The PDK used here is ASAP7 with modified .lib files: the timing, capacitance and power values were changed, while the .lef, .gds and wire RC files are unchanged. All results below are for the modified .lib, and differ from what the original PDK gives.

**src/rtl/comp_mag_sqrd_acc.sv**
```systemverilog
// Multi-channel re^2+im^2 power with per-channel integration over len samples and saturation.
// 2-cycle latency from final im beat to valid_o; no backpressure, one beat per cycle sustained.
module comp_mag_sqrd_acc #(
    parameter int DW        = 16,
    parameter int NCH       = 2,
    parameter int ACC_LEN_W = 4,
    parameter int OW        = 2*DW+ACC_LEN_W,
    parameter int CHW       = (NCH > 1) ? $clog2(NCH) : 1
) (
    input  logic                 clk,
    input  logic                 rst,
    input  logic [DW-1:0]        data_i,
    input  logic                 valid_i,
    input  logic                 last_i,
    input  logic [ACC_LEN_W-1:0] acc_len_i,
    output logic [OW-1:0]        mag_sqrd_o,
    output logic [CHW-1:0]       ch_o,
    output logic                 valid_o,
    output logic                 last_o,
    output logic                 sat_o,
    output logic                 sync_err_o
);
    localparam int MW = 2*DW + 1;
    localparam int SW = ((OW > MW) ? OW : MW) + 1;
    localparam logic [CHW-1:0] LAST_CH = CHW'(NCH - 1);
    localparam logic [SW-1:0]  SAT_MAX = {{(SW-OW){1'b0}}, {OW{1'b1}}};

    // input beat tracking
    logic           phase;
    logic [CHW-1:0] ch;
    logic           frame_end;
    logic           beat_err;

    // stage 1
    logic                 s1_vld;
    logic                 s1_err;
    logic                 s1_phase;
    logic [CHW-1:0]       s1_ch;
    logic signed [DW-1:0] s1_dat;
    logic [ACC_LEN_W-1:0] s1_acc_len;

    // stage 2 state
    logic [2*DW-1:0]      re_sq;
    logic [OW-1:0]        acc [NCH];
    logic [ACC_LEN_W-1:0] cnt [NCH];
    logic [NCH-1:0]       sat_seen;
    logic [ACC_LEN_W-1:0] len;

    logic signed [2*DW-1:0] sq;
    logic [MW-1:0]          mag;
    logic [SW-1:0]          sum;
    logic                   over;
    logic [OW-1:0]          clamp;
    logic                   block_done;
    logic [ACC_LEN_W-1:0]   len_nxt;

    assign frame_end = phase && (ch == LAST_CH);
    assign beat_err  = last_i != frame_end;

    always_ff @(posedge clk) begin
        if (rst) begin
            phase      <= 1'b0;
            ch         <= '0;
            s1_vld     <= 1'b0;
            s1_err     <= 1'b0;
            s1_phase   <= 1'b0;
            s1_ch      <= '0;
            s1_dat     <= '0;
            s1_acc_len <= '0;
        end else begin
            s1_vld <= valid_i;
            if (valid_i) begin
                s1_err     <= beat_err;
                s1_phase   <= phase;
                s1_ch      <= ch;
                s1_dat     <= data_i;
                s1_acc_len <= acc_len_i;
                if (beat_err || frame_end) begin
                    phase <= 1'b0;
                    ch    <= '0;
                end else if (!phase) begin
                    phase <= 1'b1;
                end else begin
                    phase <= 1'b0;
                    ch    <= ch + 1'b1;
                end
            end
        end
    end

    always_comb begin
        sq         = s1_dat * s1_dat;
        mag        = {1'b0, re_sq} + {1'b0, sq};
        sum        = SW'(acc[s1_ch]) + SW'(mag);
        over       = sum > SAT_MAX;
        clamp      = over ? SAT_MAX[OW-1:0] : sum[OW-1:0];
        block_done = cnt[s1_ch] == (len - ACC_LEN_W'(1));
        len_nxt    = (s1_acc_len == '0) ? ACC_LEN_W'(1) : s1_acc_len;
    end

    always_ff @(posedge clk) begin
        if (rst) begin
            re_sq      <= '0;
            sat_seen   <= '0;
            len        <= ACC_LEN_W'(1);
            valid_o    <= 1'b0;
            sync_err_o <= 1'b0;
            mag_sqrd_o <= '0;
            ch_o       <= '0;
            last_o     <= 1'b0;
            sat_o      <= 1'b0;
            for (int i = 0; i < NCH; i++) begin
                acc[i] <= '0;
                cnt[i] <= '0;
            end
        end else begin
            valid_o    <= 1'b0;
            sync_err_o <= 1'b0;
            if (s1_vld && s1_err) begin
                // framing loss: drop the beat and restart every channel from scratch
                sync_err_o <= 1'b1;
                re_sq      <= '0;
                sat_seen   <= '0;
                for (int i = 0; i < NCH; i++) begin
                    acc[i] <= '0;
                    cnt[i] <= '0;
                end
            end else if (s1_vld && !s1_phase) begin
                re_sq <= sq;
                if (s1_ch == '0 && cnt[0] == '0)
                    len <= len_nxt;
            end else if (s1_vld) begin
                if (block_done) begin
                    valid_o         <= 1'b1;
                    mag_sqrd_o      <= clamp;
                    ch_o            <= s1_ch;
                    last_o          <= s1_ch == LAST_CH;
                    sat_o           <= over || sat_seen[s1_ch];
                    acc[s1_ch]      <= '0;
                    cnt[s1_ch]      <= '0;
                    sat_seen[s1_ch] <= 1'b0;
                end else begin
                    // clamped value keeps accumulating; sticky flag remembers the clamp
                    acc[s1_ch]      <= clamp;
                    cnt[s1_ch]      <= cnt[s1_ch] + 1'b1;
                    sat_seen[s1_ch] <= sat_seen[s1_ch] || over;
                end
            end
        end
    end
endmodule
```
**config.mk**
```make
export PLATFORM = asap7
export DESIGN_NAME = comp_mag_sqrd_acc
export DESIGN_NICKNAME = d
export VERILOG_FILES = /design/src/rtl/comp_mag_sqrd_acc.sv
export SDC_FILE = /design/constraint.sdc
export NUM_CORES = 1
export LEC_CHECK = 0
export BC_NLDM_LIB_FILES = /design/modified/asap7sc7p5t_AO_RVT_FF_nldm_211120.lib /design/modified/asap7sc7p5t_INVBUF_RVT_FF_nldm_220122.lib /design/modified/asap7sc7p5t_OA_RVT_FF_nldm_211120.lib /design/modified/asap7sc7p5t_SIMPLE_RVT_FF_nldm_211120.lib /design/modified/asap7sc7p5t_SEQ_RVT_FF_nldm_220123.lib
export BUFFER_PORTS_ARGS = -buffer_cell BUFx4_ASAP7_75t_R
export CAP_MARGIN = 20
export CELL_PAD_IN_SITES_DETAIL_PLACEMENT = 0
export CELL_PAD_IN_SITES_GLOBAL_PLACEMENT = 1
export CORE_UTILIZATION = 51
export CORNER = BC
export CTS_BUF_LIST = BUFx16f_ASAP7_75t_R
export DETAILED_ROUTE_END_ITERATION = 7
export MAX_ROUTING_LAYER = M5
export PLACE_DENSITY_LB_ADDON = 0.05
export SETUP_SLACK_MARGIN = 15.0
export SLEW_MARGIN = 20
export SYNTH_ARGS = -nofsm -noshare
export SYNTH_HDL_FRONTEND = slang
export SYNTH_SLANG_ARGS = --single-unit
```
**constraint.sdc**
```tcl
# times in ps, capacitances in fF
create_clock -name clk -period 1370 [get_ports clk]
set_clock_uncertainty 20 [all_clocks]
set_input_delay 137 -clock clk [delete_from_list [all_inputs] [get_ports clk]]
set_output_delay 137 -clock clk [all_outputs]
set_load 1 [all_outputs]
```
**asap7_excerpts/config.mk**
```make
# From asap7/config.mk (excerpt)
# A value set with ?= is a default, which the design's own settings replace.
export DONT_USE_CELLS          = *x1p*_ASAP7* *xp*_ASAP7*
export DONT_USE_CELLS          += SDF* ICG*
export PLACE_DENSITY ?= 0.60
export MIN_ROUTING_LAYER       ?= M2
export MIN_CLK_ROUTING_LAYER   ?= M4
export MAX_ROUTING_LAYER       ?= M7
```
**asap7_excerpts/tech.lef**
```lef
# From asap7/lef/asap7_tech_1x_201209.lef (excerpt)
LAYER M2
  TYPE ROUTING ;
  DIRECTION HORIZONTAL ;
  WIDTH 0.018 ;
  PITCH 0.045 0.036 ;
END M2
LAYER M3
  TYPE ROUTING ;
  DIRECTION VERTICAL ;
  PITCH 0.036 ;
  WIDTH 0.018 ;
END M3
LAYER M4
  TYPE ROUTING ;
  DIRECTION HORIZONTAL ;
  PITCH 0.048 ;
  WIDTH 0.024 ;
END M4
LAYER M5
  TYPE ROUTING ;
  DIRECTION VERTICAL ;
  PITCH 0.048 ;
  WIDTH 0.024 ;
END M5
LAYER M6
  TYPE ROUTING ;
  DIRECTION HORIZONTAL ;
  PITCH 0.064 ;
  WIDTH 0.032 ;
END M6
LAYER M7
  TYPE ROUTING ;
  DIRECTION VERTICAL ;
  PITCH 0.064 ;
  WIDTH 0.032 ;
  TYPE ROUTING ;
  DIRECTION VERTICAL ;
END M7
# From asap7/lef/asap7sc7p5t_28_R_1x_220121a.lef (excerpt)
SITE asap7sc7p5t
  CLASS CORE ;
  SIZE 0.054 BY 0.270 ;
END asap7sc7p5t
```
**asap7_excerpts/setRC.tcl**
```tcl
# From asap7/setRC.tcl (excerpt)
# Resistance in kohm and capacitance in fF, per um of wire. Final timing uses extracted values instead.
set_layer_rc -layer M2 -resistance 4.62311E-02 -capacitance 1.84542E-01
set_layer_rc -layer M3 -resistance 3.63251E-02 -capacitance 1.53955E-01
set_layer_rc -layer M4 -resistance 2.03083E-02 -capacitance 1.89434E-01
set_layer_rc -layer M5 -resistance 1.93005E-02 -capacitance 1.71593E-01
set_layer_rc -layer M6 -resistance 1.18619E-02 -capacitance 1.76146E-01
set_layer_rc -layer M7 -resistance 1.25311E-02 -capacitance 1.47030E-01
set_wire_rc -signal -resistance 3.23151E-02 -capacitance 1.73323E-01
set_wire_rc -clock -resistance 5.13971E-02 -capacitance 1.44549E-01
```
**asap7_excerpts/modified/cells.lib**
```liberty
/* modified .lib (not the original values) */
/* Excerpt of the modified library that the flow read. It holds, for a selection of cell families,
   the type with the most total area after synthesis (run 1). Some cells of the worst setup path
   after synthesis (run 1) are included. Delay tables are given for some arcs of that path, cut to
   the rows and columns near its slews and loads. Where several tables fit an arc's edges, the
   slowest sets its delay; tables that set no delay on this path are left out. Further tables are
   examples, with their first few index points only. All files have the units and conditions of the
   first. Everything else is left out. */
/* /design/modified/asap7sc7p5t_AO_RVT_FF_nldm_211120.lib (modified) */
library (asap7sc7p5t_AO_RVT_FF_nldm_211120) {
  delay_model : table_lookup;
  capacitive_load_unit (1,ff);
  leakage_power_unit : "1pW";
  time_unit : "1ps";
  voltage_unit : "1V";
  input_threshold_pct_fall : 50;
  input_threshold_pct_rise : 50;
  nom_voltage : 0.77;
  output_threshold_pct_fall : 50;
  output_threshold_pct_rise : 50;
  slew_lower_threshold_pct_fall : 10;
  slew_lower_threshold_pct_rise : 10;
  slew_upper_threshold_pct_fall : 90;
  slew_upper_threshold_pct_rise : 90;
  lu_table_template (delay_template_7x7_x1) {
    variable_1 : input_net_transition;
    variable_2 : total_output_net_capacitance;
  }
  cell (AO21x1_ASAP7_75t_R) {
    area : 0.08748;
    leakage_power () {
      value : 112.361;
    }
    pin (Y) {
      direction : output;
      function : "(A1 * A2) + (B)";
    }
    pin (A1) {
      direction : input;
      capacitance : 0.930012;
      rise_capacitance : 0.930012;
      fall_capacitance : 0.917395;
    }
    pin (A2) {
      direction : input;
      capacitance : 0.951259;
      rise_capacitance : 0.951259;
      fall_capacitance : 0.951002;
    }
    pin (B) {
      direction : input;
      capacitance : 0.951694;
      rise_capacitance : 0.940227;
      fall_capacitance : 0.951694;
    }
  }
  cell (AOI21x1_ASAP7_75t_R) {
    area : 0.11664;
    pin (Y) {
      direction : output;
      function : "(!A1 * !B) + (!A2 * !B)";
      timing () {
        related_pin : "A2";
        timing_sense : negative_unate;
        timing_type : combinational;
        cell_rise (delay_template_7x7_x1) {
          index_1 ("10, 20");
          index_2 ("0.36, 0.72, 1.44");
          values ( \
            "7.68789, 8.68771, 10.5562", \
            "9.30098, 10.4787, 12.6374" \
          );
        }
      }
    }
    pin (A1) {
      direction : input;
      capacitance : 1.85968;
      rise_capacitance : 1.83492;
      fall_capacitance : 1.85968;
    }
    pin (A2) {
      direction : input;
      capacitance : 1.63465;
      rise_capacitance : 1.63326;
      fall_capacitance : 1.63465;
    }
    pin (B) {
      direction : input;
      capacitance : 1.86243;
      rise_capacitance : 1.86243;
      fall_capacitance : 1.85869;
    }
  }
}
/* /design/modified/asap7sc7p5t_INVBUF_RVT_FF_nldm_220122.lib (modified) */
library (asap7sc7p5t_INVBUF_RVT_FF_nldm_211120) {
  lu_table_template (delay_template_7x7_x1) {
    variable_1 : input_net_transition;
    variable_2 : total_output_net_capacitance;
  }
  cell (BUFx2_ASAP7_75t_R) {
    area : 0.0729;
    leakage_power () {
      value : 80.0203;
    }
    pin (Y) {
      direction : output;
      function : "A";
    }
    pin (A) {
      direction : input;
      capacitance : 0.657828;
      rise_capacitance : 0.657828;
      fall_capacitance : 0.657445;
    }
  }
  cell (BUFx4f_ASAP7_75t_R) {
    area : 0.11664;
    pin (Y) {
      direction : output;
      function : "A";
      timing () {
        related_pin : "A";
        timing_sense : positive_unate;
        timing_type : combinational;
        cell_fall (delay_template_7x7_x1) {
          index_1 ("5, 10, 20");
          index_2 ("5.76, 11.52");
          values ( \
            "16.5068, 20.6589", \
            "18.3676, 22.5119", \
            "21.6858, 25.8467" \
          );
        }
      }
    }
    pin (A) {
      direction : input;
      capacitance : 1.24254;
      rise_capacitance : 1.24254;
      fall_capacitance : 1.2419;
    }
  }
  cell (INVx1_ASAP7_75t_R) {
    area : 0.04374;
    leakage_power () {
      value : 24.136;
    }
    pin (Y) {
      direction : output;
      function : "!A";
      timing () {
        related_pin : "A";
        timing_sense : negative_unate;
        timing_type : combinational;
        cell_rise (delay_template_7x7_x1) {
          index_1 ("5, 10, 20, 40");
          index_2 ("0.72, 1.44, 2.88, 5.76");
          values ( \
            "4.22141, 5.82654, 8.96965, 15.169", \
            "5.42272, 7.19338, 10.3223, 16.554", \
            "7.1228, 9.47477, 13.1809, 19.4159", \
            "9.49773, 12.6167, 17.5814, 25.0991" \
          );
        }
      }
    }
    pin (A) {
      direction : input;
      capacitance : 0.758925;
      rise_capacitance : 0.758883;
      fall_capacitance : 0.758925;
    }
  }
}
/* /design/modified/asap7sc7p5t_OA_RVT_FF_nldm_211120.lib (modified) */
library (asap7sc7p5t_OA_RVT_FF_nldm_211120) {
  lu_table_template (delay_template_7x7_x1) {
    variable_1 : input_net_transition;
    variable_2 : total_output_net_capacitance;
  }
  cell (OAI22x1_ASAP7_75t_R) {
    area : 0.1458;
    leakage_power () {
      value : 111.673;
    }
    pin (Y) {
      direction : output;
      function : "(!A1 * !A2) + (!B1 * !B2)";
      timing () {
        related_pin : "A1";
        timing_sense : negative_unate;
        timing_type : combinational;
        cell_rise (delay_template_7x7_x1) {
          index_1 ("5, 10, 20");
          index_2 ("0.72, 1.44");
          values ( \
            "6.67322, 8.45634", \
            "7.6587, 9.43659", \
            "9.10116, 11.2027" \
          );
        }
      }
    }
    pin (A1) {
      direction : input;
      capacitance : 1.61681;
      rise_capacitance : 1.59474;
      fall_capacitance : 1.61681;
    }
    pin (A2) {
      direction : input;
      capacitance : 1.80251;
      rise_capacitance : 1.80251;
      fall_capacitance : 1.80121;
    }
    pin (B1) {
      direction : input;
      capacitance : 1.49093;
      rise_capacitance : 1.48906;
      fall_capacitance : 1.49093;
    }
    pin (B2) {
      direction : input;
      capacitance : 1.6865;
      rise_capacitance : 1.6865;
      fall_capacitance : 1.66429;
    }
  }
}
/* /design/modified/asap7sc7p5t_SIMPLE_RVT_FF_nldm_211120.lib (modified) */
library (asap7sc7p5t_SIMPLE_RVT_FF_nldm_250407) {
  lu_table_template (delay_template_7x7) {
    variable_1 : input_net_transition;
    variable_2 : total_output_net_capacitance;
  }
  power_lut_template (power_template_7x7) {
    variable_1 : input_transition_time;
    variable_2 : total_output_net_capacitance;
  }
  cell (AND2x2_ASAP7_75t_R) {
    area : 0.08748;
    cell_leakage_power : 116.065;
    leakage_power () {
      value : 116.065;
    }
    pin (Y) {
      direction : output;
      function : "(A * B)";
      timing () {
        related_pin : "A";
        timing_sense : positive_unate;
        timing_type : combinational;
        cell_fall (delay_template_7x7) {
          index_1 ("10, 20");
          index_2 ("1.44, 2.88, 5.76");
          values ( \
            "13.1918, 14.9969, 18.0687", \
            "15.8526, 17.6585, 20.7336" \
          );
        }
      }
    }
    pin (A) {
      direction : input;
      capacitance : 0.672977;
      rise_capacitance : 0.672977;
      fall_capacitance : 0.659541;
    }
    pin (B) {
      direction : input;
      capacitance : 0.686643;
      rise_capacitance : 0.685605;
      fall_capacitance : 0.686643;
    }
  }
  cell (FAx1_ASAP7_75t_R) {
    area : 0.20412;
    cell_leakage_power : 135.25;
    leakage_power () {
      value : 135.25;
    }
    pin (CON) {
      direction : output;
      function : "(!A * !B) + (!A * !CI) + (!B * !CI)";
      internal_power () {
        related_pin : "CI";
        rise_power (power_template_7x7) {
          index_1 ("5, 10, 20");
          index_2 ("0.72, 1.44, 2.88");
          values ( \
            "0.682193, 0.686892, 0.690352", \
            "0.672154, 0.679521, 0.685885", \
            "0.656357, 0.667103, 0.677527" \
          );
        }
      }
    }
    pin (SN) {
      direction : output;
      function : "(A * B * !CI) + (A * !B * CI) + (!A * B * CI) + (!A * !B * !CI)";
    }
    pin (A) {
      direction : input;
      capacitance : 2.3702;
      rise_capacitance : 2.3702;
      fall_capacitance : 2.36802;
    }
    pin (B) {
      direction : input;
      capacitance : 2.6007;
      rise_capacitance : 2.5969;
      fall_capacitance : 2.6007;
    }
    pin (CI) {
      direction : input;
      capacitance : 1.9155;
      rise_capacitance : 1.91289;
      fall_capacitance : 1.9155;
    }
  }
  cell (MAJx2_ASAP7_75t_R) {
    area : 0.13122;
    pin (Y) {
      direction : output;
      function : "(A * B) + (A * C) + (B * C)";
      timing () {
        related_pin : "C";
        timing_sense : positive_unate;
        timing_type : combinational;
        when : "(!A * B)";
        cell_fall (delay_template_7x7) {
          index_1 ("10, 20");
          index_2 ("1.44, 2.88, 5.76");
          values ( \
            "24.1659, 27.1156, 31.9898", \
            "26.9991, 29.9425, 34.8194" \
          );
        }
      }
    }
    pin (A) {
      direction : input;
      capacitance : 0.765703;
      rise_capacitance : 0.765703;
      fall_capacitance : 0.765348;
    }
    pin (B) {
      direction : input;
      capacitance : 1.45081;
      rise_capacitance : 1.43799;
      fall_capacitance : 1.45081;
    }
    pin (C) {
      direction : input;
      capacitance : 1.24939;
      rise_capacitance : 1.24643;
      fall_capacitance : 1.24939;
    }
  }
  cell (NAND2x1_ASAP7_75t_R) {
    area : 0.08748;
    cell_leakage_power : 79.5949;
    leakage_power () {
      value : 79.5949;
    }
    pin (Y) {
      direction : output;
      function : "(!A) + (!B)";
      timing () {
        related_pin : "A";
        timing_sense : negative_unate;
        timing_type : combinational;
        cell_rise (delay_template_7x7) {
          index_1 ("5, 10, 20");
          index_2 ("0.72, 1.44, 2.88");
          values ( \
            "5.66111, 7.12276, 9.96399", \
            "6.85761, 8.32799, 11.1886", \
            "8.97484, 10.7244, 13.6977" \
          );
        }
      }
    }
    pin (A) {
      direction : input;
      capacitance : 1.54294;
      rise_capacitance : 1.54294;
      fall_capacitance : 1.49479;
    }
    pin (B) {
      direction : input;
      capacitance : 1.54519;
      rise_capacitance : 1.54288;
      fall_capacitance : 1.54519;
    }
  }
  cell (NOR2x1_ASAP7_75t_R) {
    area : 0.08748;
    cell_leakage_power : 32.5698;
    leakage_power () {
      value : 32.5698;
    }
    pin (Y) {
      direction : output;
      function : "(!A * !B)";
      timing () {
        related_pin : "A";
        timing_sense : negative_unate;
        timing_type : combinational;
        cell_fall (delay_template_7x7) {
          index_1 ("10, 20, 40, 80, 160");
          index_2 ("1.44, 2.88, 5.76, 11.52");
          values ( \
            "9.55724, 12.7788, 19.086, 31.5515", \
            "12.1391, 15.702, 22.048, 34.5288", \
            "15.687, 20.3173, 27.8698, 40.5585", \
            "20.3891, 26.5025, 36.4113, 52.0048", \
            "26.8097, 34.7368, 47.8143, 68.3247" \
          );
        }
      }
    }
    pin (A) {
      direction : input;
      capacitance : 1.41627;
      rise_capacitance : 1.36858;
      fall_capacitance : 1.41627;
    }
    pin (B) {
      direction : input;
      capacitance : 1.43545;
      rise_capacitance : 1.43545;
      fall_capacitance : 1.4329;
    }
  }
  cell (OR2x2_ASAP7_75t_R) {
    area : 0.08748;
    cell_leakage_power : 120.683;
    leakage_power () {
      value : 120.683;
    }
    pin (Y) {
      direction : output;
      function : "(A) + (B)";
    }
    pin (A) {
      direction : input;
      capacitance : 0.568378;
      rise_capacitance : 0.555896;
      fall_capacitance : 0.568378;
    }
    pin (B) {
      direction : input;
      capacitance : 0.566322;
      rise_capacitance : 0.566322;
      fall_capacitance : 0.565756;
    }
  }
  cell (OR3x1_ASAP7_75t_R) {
    area : 0.08748;
    pin (Y) {
      direction : output;
      function : "(A) + (B) + (C)";
      timing () {
        related_pin : "A";
        timing_sense : positive_unate;
        timing_type : combinational;
        cell_fall (delay_template_7x7) {
          index_1 ("20, 40, 80");
          index_2 ("1.44, 2.88");
          values ( \
            "32.7602, 38.4257", \
            "38.7994, 44.6109", \
            "47.6786, 53.5314" \
          );
        }
      }
    }
    pin (A) {
      direction : input;
      capacitance : 0.647158;
      rise_capacitance : 0.647158;
      fall_capacitance : 0.645942;
    }
    pin (B) {
      direction : input;
      capacitance : 0.607055;
      rise_capacitance : 0.595445;
      fall_capacitance : 0.607055;
    }
    pin (C) {
      direction : input;
      capacitance : 0.639805;
      rise_capacitance : 0.626831;
      fall_capacitance : 0.639805;
    }
  }
  cell (XNOR2x2_ASAP7_75t_R) {
    area : 0.16038;
    cell_leakage_power : 179.063;
    leakage_power () {
      value : 179.063;
    }
    pin (Y) {
      direction : output;
      function : "(A * B) + (!A * !B)";
      internal_power () {
        related_pin : "B";
        rise_power (power_template_7x7) {
          index_1 ("5, 10, 20");
          index_2 ("1.44, 2.88, 5.76");
          values ( \
            "2.40877, 2.44678, 2.47904", \
            "2.38576, 2.4215, 2.45573", \
            "2.37181, 2.40826, 2.44282" \
          );
        }
      }
    }
    pin (A) {
      direction : input;
      capacitance : 1.27704;
      rise_capacitance : 1.26948;
      fall_capacitance : 1.27704;
    }
    pin (B) {
      direction : input;
      capacitance : 1.19692;
      rise_capacitance : 1.19692;
      fall_capacitance : 1.0835;
    }
  }
  cell (XOR2x2_ASAP7_75t_R) {
    area : 0.16038;
    pin (Y) {
      direction : output;
      function : "(A * !B) + (!A * B)";
      timing () {
        related_pin : "A";
        timing_sense : non_unate;
        timing_type : combinational;
        cell_rise (delay_template_7x7) {
          index_1 ("40, 80");
          index_2 ("1.44, 2.88, 5.76");
          values ( \
            "23.5415, 25.5007, 28.8473", \
            "27.7591, 29.7237, 33.0707" \
          );
        }
      }
    }
    pin (A) {
      direction : input;
      capacitance : 1.17507;
      rise_capacitance : 1.08409;
      fall_capacitance : 1.17507;
    }
    pin (B) {
      direction : input;
      capacitance : 1.27645;
      rise_capacitance : 1.27645;
      fall_capacitance : 1.26874;
    }
  }
}
/* /design/modified/asap7sc7p5t_SEQ_RVT_FF_nldm_220123.lib (modified) */
library (asap7sc7p5t_SEQ_RVT_FF_nldm_220123) {
  lu_table_template (delay_template_7x7) {
    variable_1 : input_net_transition;
    variable_2 : total_output_net_capacitance;
  }
  power_lut_template (passive_power_template_7x1) {
    variable_1 : input_transition_time;
  }
  cell (DFFHQNx1_ASAP7_75t_R) {
    area : 0.2916;
    leakage_power () {
      value : 125.079;
    }
    pin (QN) {
      direction : output;
      function : "IQN";
      timing () {
        related_pin : "CLK";
        timing_sense : non_unate;
        timing_type : rising_edge;
        cell_rise (delay_template_7x7) {
          index_1 ("5, 10");
          index_2 ("0.72, 1.44");
          values ( \
            "24.6411, 27.0729", \
            "25.7893, 28.1921" \
          );
        }
      }
    }
    pin (CLK) {
      direction : input;
      capacitance : 0.595091;
      rise_capacitance : 0.589892;
      fall_capacitance : 0.595091;
      internal_power () {
        when : "(!D * !QN)";
        fall_power (passive_power_template_7x1) {
          index_1 ("5, 10");
          values ( \
            "0.846728, 0.839893" \
          );
        }
      }
    }
    pin (D) {
      direction : input;
      capacitance : 0.708339;
      rise_capacitance : 0.708339;
      fall_capacitance : 0.705952;
    }
    ff (IQN,IQNN) {
      clocked_on : "CLK";
      next_state : "!D";
    }
  }
}
```
Results with the modified .lib:
# The excerpt's cells in the synthesized netlist (run 1)
[synth_cells_by_type]
columns = ["cell_type", "n", "total_area_um2"]
rows = [
  ["DFFHQNx1", 184, 53.654],
  ["FAx1", 198, 40.416],
  ["XNOR2x2", 155, 24.859],
  ["INVx1", 386, 16.884],
  ["XOR2x2", 95, 15.236],
  ["NOR2x1", 141, 12.335],
  ["AND2x2", 140, 12.247],
  ["MAJx2", 93, 12.203],
  ["OAI22x1", 82, 11.956],
  ["AO21x1", 108, 9.448],
  ["AOI21x1", 74, 8.631],
  ["BUFx2", 113, 8.238],
  ["NAND2x1", 82, 7.173],
  ["OR2x2", 42, 3.674],
  ["OR3x1", 32, 2.799],
  ["BUFx4f", 2, 0.233],
  ["types not in the excerpt (23)", 199, 23.386],
  ["all cells", 2126, 263.373],
]

# Slew, load and delay along the worst setup path after synthesis (run 1)
# No wires, ideal clock.
[synth_launch]
kind = "reg2reg"
launch_clk_at_ps = 0.0
[synth_arcs]
columns = ["cell_type", "arc", "edge_in_out", "input_slew_ps", "fanout", "load_cap_fF", "cell_delay_ps"]
rows = [
  ["DFFHQNx1", "CLK to QN", "rise to rise", 0.0, 1, 0.66, 23.3],
  ["BUFx2", "A to Y", "rise to rise", 8.9, 9, 8.83, 27.0],
  ["BUFx2", "A to Y", "rise to rise", 31.8, 10, 10.51, 35.4],
  ["BUFx2", "A to Y", "rise to rise", 37.6, 10, 9.51, 35.1],
  ["NOR2x1", "A to Y", "rise to fall", 34.6, 3, 6.75, 28.5],
  ["FAx1", "B to CON", "fall to rise", 38.4, 2, 2.45, 39.6],
  ["FAx1", "CON to SN", "rise to fall", 54.5, 1, 0.76, 17.7],
  ["INVx1", "A to Y", "fall to rise", 28.7, 1, 2.60, 14.3],
  ["FAx1", "B to SN", "rise to rise", 18.1, 4, 3.45, 70.9],
  ["NOR2x1", "A to Y", "rise to fall", 81.8, 1, 2.60, 25.5],
  ["FAx1", "B to SN", "fall to fall", 29.9, 2, 2.59, 66.1],
  ["XOR2x2", "A to Y", "fall to rise", 50.3, 1, 2.60, 26.2],
  ["[... 15 more ...]", "--", "--", "--", "--", "--", "--"],
  ["MAJx2", "C to Y", "fall to fall", 12.4, 2, 2.01, 26.0],
  ["MAJx2", "C to Y", "fall to fall", 13.0, 1, 0.76, 23.6],
  ["INVx1", "A to Y", "fall to rise", 10.1, 1, 1.25, 6.7],
  ["MAJx2", "C to Y", "rise to rise", 8.4, 2, 2.04, 22.0],
  ["MAJx2", "C to Y", "rise to rise", 14.1, 1, 0.69, 20.5],
  ["AND2x2", "B to Y", "rise to rise", 9.0, 1, 1.44, 12.6],
  ["AOI211x1", "B to Y", "rise to fall", 6.7, 4, 5.28, 17.7],
  ["OR3x1", "A to Y", "fall to fall", 57.8, 1, 1.52, 43.1],
  ["BUFx6f", "A to Y", "fall to fall", 18.1, 9, 8.47, 20.7],
  ["BUFx4f", "A to Y", "fall to fall", 11.9, 10, 6.60, 19.6],
  ["AND2x2", "A to Y", "fall to fall", 12.7, 3, 4.96, 17.9],
  ["AOI21x1", "A2 to Y", "fall to rise", 12.5, 1, 0.71, 9.1],
]
[synth_capture]
t_arrival_ps = 1085.6
required_time_ps = 1339.0
slack_ps = 253.4

Results with the modified .lib:
==> metrics, run 1 <==
Max clock buf depth 2; CTS root buffer BUFx16f; via/cell ratio 7.24; Sw Share slightly below 40%; drt first pass iters 4; Final nets 2335; die area 611 µm²; Pleak 202 nW; Starting DRT DRC Count roughly 340; Seq pwr share a little over a tenth; Clk network pwr share a little under an eighth; final hold viol count 0; H-tree levels 4; Slew HR 35.1%; WL M4 about 310 µm; CP max FO 21; outcome finished, final reports clean; DRC 0; WL M2 between 2000 and 2500 µm; CTS clk-pin slew, worst paths roughly 15 ps; chip width 24.7 µm; ANT nets after route 0; vias in the first global route roughly 16000; worst setup margin ~150 ps; Worst R2R Start s1_dat[6]; final core utilization roughly 55%; FF-to-FF setup slack 155 ps; cts repair resizes 0; WHS 7.70 ps; TritonCTS clock tree built; slowest CP cell FAx1; Critical Path End Type register; via count around 17000; Ys Warns 1; number of setup buffers added after CTS 0; core area roughly 500 µm²; layout cell share with drive strength beyond 1 a little over a third; Critical Path Source Type register; PortBufs 64; CP Launch Point s1_dat[6]; Die Y-Extent ~25 µm; GP Congestion about 0.61; max-slew violations 0; Netlist cell types 39; max incr delay on CP a little under 100 ps; total grt overflow 0; Crit Path Class register to register; Ports 65; Placement Setup Slack 182 ps; cts hold-fix bufs 0; Final setup viols 0; peak supply drop between 3 and 4 mV; asr flop ratio synth 0%; HP Start acc[0][10]; area grow syn2layout 5.33%; DP Wirelength slightly below 4000 µm; crit path time final between 1000 and 1500 ps; Avg Synthesized Cell Area ~0.12 µm²; Total GRT Usage a little over an eighth; Final Cell Area 277 µm²; Worst EP required 1393 ps; register area share after synthesis around 20%; period utilisation layout between 80 and 90%; Most used DFF post-synth DFFHQNx1; DP Area roughly 270 µm²; first-pass GRT wire length a little over 8000 µm; Starting Density between 50% and 60%; Worst Tran Pin Value around 210 ps; n_diodes 0; CTS sink cnt 184; setup TNS 0 ps; #FFs+latches synth 184; Total Wirelength ~5000 µm; Sw Pwr around 0.001 W; WL/cell about 2.2 µm; Hold WC Path Type register to register; number of CTS-inserted buffers 17; unrepaired setup endpoints after global routing no; DR top layer M5; combinational share of power 77.5%; row cnt between 80 and 90; pwr dens a little over 9000 mW/mm²; Post-Synthesis Cells around 2100; Crit path arrival time about 1200 ps; syn_nets roughly 2300; max-cap viol count 0; Mapped Area around 260 µm²; Pint 0.00153 W; Max Clk Rate between 0.8 and 0.9 GHz; largest net degree at the start of global routing 46; cell mode on critical path FAx1; routed wl M3 2470 µm; worst skew pair latency ~73 ps
## cell type report
type	instances	area, µm²
sequential	184	53.7
timing repair buffer	86	9.42
clock inverter	11	2.14
inverter	386	16.9
clock buffer	20	6.42
fill	2728	231
multi-input combinational	1438	184
tap	166	4.84
## worst paths after layout
| check | cells after the start | end |
|---|---|---|
| max | 32 | acc[1][5] |
| min | 1 | acc[0][10] |
| max reg2reg | 32 | acc[1][5] |
| min reg2reg | 1 | acc[0][10] |
## sequential cells by signal, summed over array words and instances, names as in the netlist, 2 cells and up, named ones only
name        flops
acc            72
mag_sqrd_o     36
re_sq          31
s1_dat         16
cnt             8
len             4
s1_acc_len      4
sat_seen        2
## power by group through the flow
stage / Sequential, W / Clock [W] / Combinational [W]
after detailed placement: 0.000278 / 0 / 0.00196
after global placement: 0.000279 / 0 / 0.00195
after global routing: 0.000270 / 0.000309 / 0.00202
final: 0.000269 / 0.000300 / 0.00196
after CTS: 0.000270 / 0.000301 / 0.00196
after floorplan: 0.000267 / 0 / 0.00186
## per-stage QoR
stage / total power [W] / std cells
after CTS: 0.00253 / 2290
after detailed placement: 0.00224 / 2259
final: 0.00253 / 2291
after global routing: 0.00260 / 2291
after floorplan: 0.00213 / 2126
after global placement: 0.00223 / 2255
## critical path: cells and delay by family, from the launching register on
family,cells,cell delay (ps)
XOR/XNOR,2,50
adder cells (fa/ha/maj),10,509
AND/OR/NAND/NOR,7,227
buffers and inverters,3,41
flip-flops,1,83
AO/OA/AOI/OAI,10,231
## per-layer routing
metal,vias up,GRT usage (%)
M2,9629,25.4
M1,6277,-
M5,0,1.44
M6,0,-
M7,-,-
M4,51,2.14
M3,627,20.6
## synthesized netlist by cell type, types with 25 or more instances
| library cell | number | share of area, % |
|---|---|---|
| AOI21x1 | 74 | 3.3 |
| OR2x2 | 42 | 1.4 |
| INVx1 | 386 | 6.4 |
| MAJx2 | 93 | 4.6 |
| AND2x2 | 140 | 4.7 |
| NAND2x1 | 82 | 2.7 |
| AO21x1 | 108 | 3.6 |
| BUFx2 | 113 | 3.1 |
| OAI22x1 | 82 | 4.5 |
| OA211x2 | 61 | 2.7 |
| XOR2x2 | 95 | 5.8 |
| OR3x1 | 32 | 1.1 |
| FAx1 | 198 | 15 |
| AND3x1 | 25 | 0.83 |
| NOR2x1 | 141 | 4.7 |
| DFFHQNx1 | 184 | 20 |
| OA21x2 | 37 | 1.4 |
| XNOR2x2 | 155 | 9.4 |
## placed cells by master (no fill, tap or decap), drive strengths merged, types with 9 or more instances in the layout
| master | Yosys | layout |
|---|---|---|
| AO221 | 9 | 9 |
| AO21 | 108 | 108 |
| INV | 386 | 392 |
| NOR2 | 141 | 141 |
| AND2 | 140 | 140 |
| AOI21 | 74 | 74 |
| XOR2 | 95 | 95 |
| OA21 | 37 | 37 |
| OR2 | 42 | 42 |
| FA | 198 | 198 |
| OAI22 | 82 | 82 |
| XNOR2 | 155 | 155 |
| MAJ | 93 | 93 |
| OA211 | 61 | 61 |
| NAND2 | 82 | 82 |
| BUF | 118 | 106 |
| OR3 | 32 | 32 |
| OAI21 | 17 | 17 |
| DFFHQN | 184 | 184 |
| AND3 | 25 | 25 |
## cell families (layout without fill, tap and decap cells)
logic type | Yosys count | after routing | synth area share, %
buffers and inverters | 504 | 503 | 9.77
adder cells (fa/ha/maj) | 291 | 291 | 20.0
AO/OA/AOI/OAI | 417 | 417 | 18.5
AND/OR/NAND/NOR | 480 | 480 | 16.1
XOR/XNOR | 250 | 250 | 15.2
flip-flops | 184 | 184 | 20.4
Note: power is estimated with default switching activity, not from simulation.
==> run 2: changes to the inputs <==
--- a/config.mk
+++ b/config.mk
@@ -15,7 +15,7 @@
 export CTS_BUF_LIST = BUFx16f_ASAP7_75t_R
 export DETAILED_ROUTE_END_ITERATION = 7
 export MAX_ROUTING_LAYER = M5
-export PLACE_DENSITY_LB_ADDON = 0.05
+export PLACE_DENSITY = 0.9
 export SETUP_SLACK_MARGIN = 15.0
 export SLEW_MARGIN = 20
 export SYNTH_ARGS = -nofsm -noshare
==> constraint.sdc (replaced) <==
# times in ps, capacitances in fF
create_clock -name clk -period 1355 [get_ports clk]
set_clock_uncertainty 20 [all_clocks]
set_input_delay 135.5 -clock clk [delete_from_list [all_inputs] [get_ports clk]]
set_output_delay 135.5 -clock clk [all_outputs]
set_load 1 [all_outputs]
Results with the modified .lib:
==> run 2 against run 1 <==
Compared with the run above:
- global-route usage is 0.78 points lower
- hold slack better by 0.090 ps
- flip-flop and latch count stayed put
- clock power is 6.7% lower
- fmax is 2.6% lower
- register-to-register slack worse by 47 ps
- non-clock buffer count stayed put
- largest power group unchanged
==> metrics, run 2 (same netlist as run 1, synthesis figures left out) <==
outcome finished, final reports clean; Final nets 2335 (unchanged); cell mode on critical path FAx1; vias in the first global route 16000 (+0.45%); buffers and inverters on the worst path 3 (unchanged); first-pass GRT wire length 7820 µm (-3.7%); Critical Path Source Type register; Crit Path Class register to register; largest registers acc: 72 flops, mag_sqrd_o: 36 flops, re_sq: 31 flops; Final Cell Area 276 µm² (-0.54%); layout cell share with drive strength beyond 1 35.5% (about the same); Worst EP required 1380 ps (-13 ps); total grt overflow 0 (unchanged); setup TNS 0 ps (unchanged); Ports 65 (unchanged); pwr dens 9180 mW/mm² (+0.74%); Crit path arrival time 1272 ps (+34 ps); DRC 0 (unchanged); Pleak 200 nW (-0.65%); Die Y-Extent 24.7 µm (unchanged); max incr delay on CP 121 ps (+23 ps); ANT nets after route 0 (unchanged); Reg with most FFs acc; Starting DRT DRC Count 399 (+19%); chip width 24.7 µm (unchanged); CTS root buffer BUFx16f; Total GRT Usage 12.5% (-0.78 points); final hold viol count 0 (unchanged); CP max FO 27 (+29%); DP Area 269 µm² (about the same); number of CTS-inserted buffers 17 (unchanged); unrepaired setup endpoints after global routing no; max-slew violations 0 (unchanged); die area 611 µm² (unchanged); Max clock buf depth 2 (unchanged); CTS clk-pin slew, worst paths 14 ps (about the same); critical path's top delay family adder cells; cts repair resizes 0 (unchanged); via count 16700 (+0.52%); Total Wirelength 4710 µm (-5.3%); Worst Tran Pin Value 230 ps (+22.2 ps); largest net degree at the start of global routing 46 (unchanged); slowest CP cell OR3x1; via/cell ratio 7.27 (+0.48%); worst skew pair latency 61 ps (-12 ps); cts hold-fix bufs 0 (unchanged); core area 508 µm² (unchanged); final core utilization 54.3% (-0.29 points); Slew HR 28.1% (-6.9 points); DP Wirelength 3720 µm (-3.9%); commonest non-fill, non-tap cell in the layout INVx1; row cnt 83 (unchanged); Max Clk Rate 0.802 GHz (-2.6%); Critical Path End Type register; number of setup buffers added after CTS 0 (unchanged); PortBufs 64 (unchanged); WL/cell 2.05 µm (-5.3%); period utilisation layout 92.0% (+3.3 points); crit path time final 1247 ps (+32.0 ps); area grow syn2layout 4.76%; max FFs per register 72 (unchanged); Hold WC Path Type register to register; CTS sink cnt 184 (unchanged); H-tree levels 4 (unchanged); Final setup viols 0 (unchanged); peak supply drop 3.99 mV (+1.9%); GP Congestion 0.627 (+2.8%); commonest cells after routing, fill and taps aside INVx1, FAx1, DFFHQNx1; Starting Density 51.8% (unchanged); TritonCTS clock tree built; n_diodes 0 (unchanged); drt first pass iters 4 (unchanged); max-cap viol count 0 (unchanged)
==> run 2: changes by cell type in the layout (fill, tap and decap cells not counted) <==
| cell | before | now |
|---|---|---|
| BUFx16f | 22 | 20 |
| BUFx3 | 17 | 19 |
| CKINVDCx8 | 2 | 0 |
| INVx2 | 2 | 4 |
| INVx3 | 2 | 4 |
| INVx6 | 1 | 3 |
| BUFx12 | 1 | 0 |
| BUFx12f | 2 | 1 |
| CKINVDCx5p33 | 1 | 0 |
| INVx1 | 386 | 387 |
| INVx5 | 1 | 0 |
==> run 2: metal layers <==
metal	track usage, %	share of wire, %	wire, µm
M2	23.9	41	1950
M3	19.3	50	2340
M4	2.12	7.7	364
M5	1.39	1.0	47
M6	-	0	0
M7	-	0	0
==> run 2: worst paths after layout <==
path             start  slack, ps  cells past startpoint        end
max reg2reg  s1_dat[6]        108                     32  acc[0][8]
min reg2reg  acc[0][4]          8                      1  acc[0][4]
min          acc[0][4]          8                      1  acc[0][4]
max          s1_dat[6]        108                     32  acc[0][8]
==> run 2: per-stage QoR <==
| step | setup WS (ps) | cells | hold slack [ps] | total power (W) |
|---|---|---|---|---|
| after floorplan | 238 | 2126 | 6.94 | 0.00215 |
| after CTS | 121 | 2292 | 7.84 | 0.00253 |
| after detailed placement | 125 | 2260 | 7.66 | 0.00226 |
| after global placement | 138 | 2257 | 7.46 | 0.00224 |
| after global routing | 68.3 | 2292 | 8.62 | 0.00260 |
| final | 108 | 2292 | 7.79 | 0.00253 |
==> run 2: cell type report <==
class,instances,area (µm²)
clock buffer,18,5.77
clock inverter,14,1.62
fill,2539,232
inverter,386,16.9
multi-input combinational,1438,184
sequential,184,53.7
tap,166,4.84
timing repair buffer,86,9.10
==> run 2: power breakdown <==
part / switching [W] / internal [W] / total, W / leakage, nW
logic: 0.000883 / 0.00110 / 0.00198 / 169
clock network: 0.000107 / 0.000174 / 0.000280 / 6.04
registers: 0.0000155 / 0.000256 / 0.000272 / 25.0
total: 0.00100 / 0.00153 / 0.00253 / 200
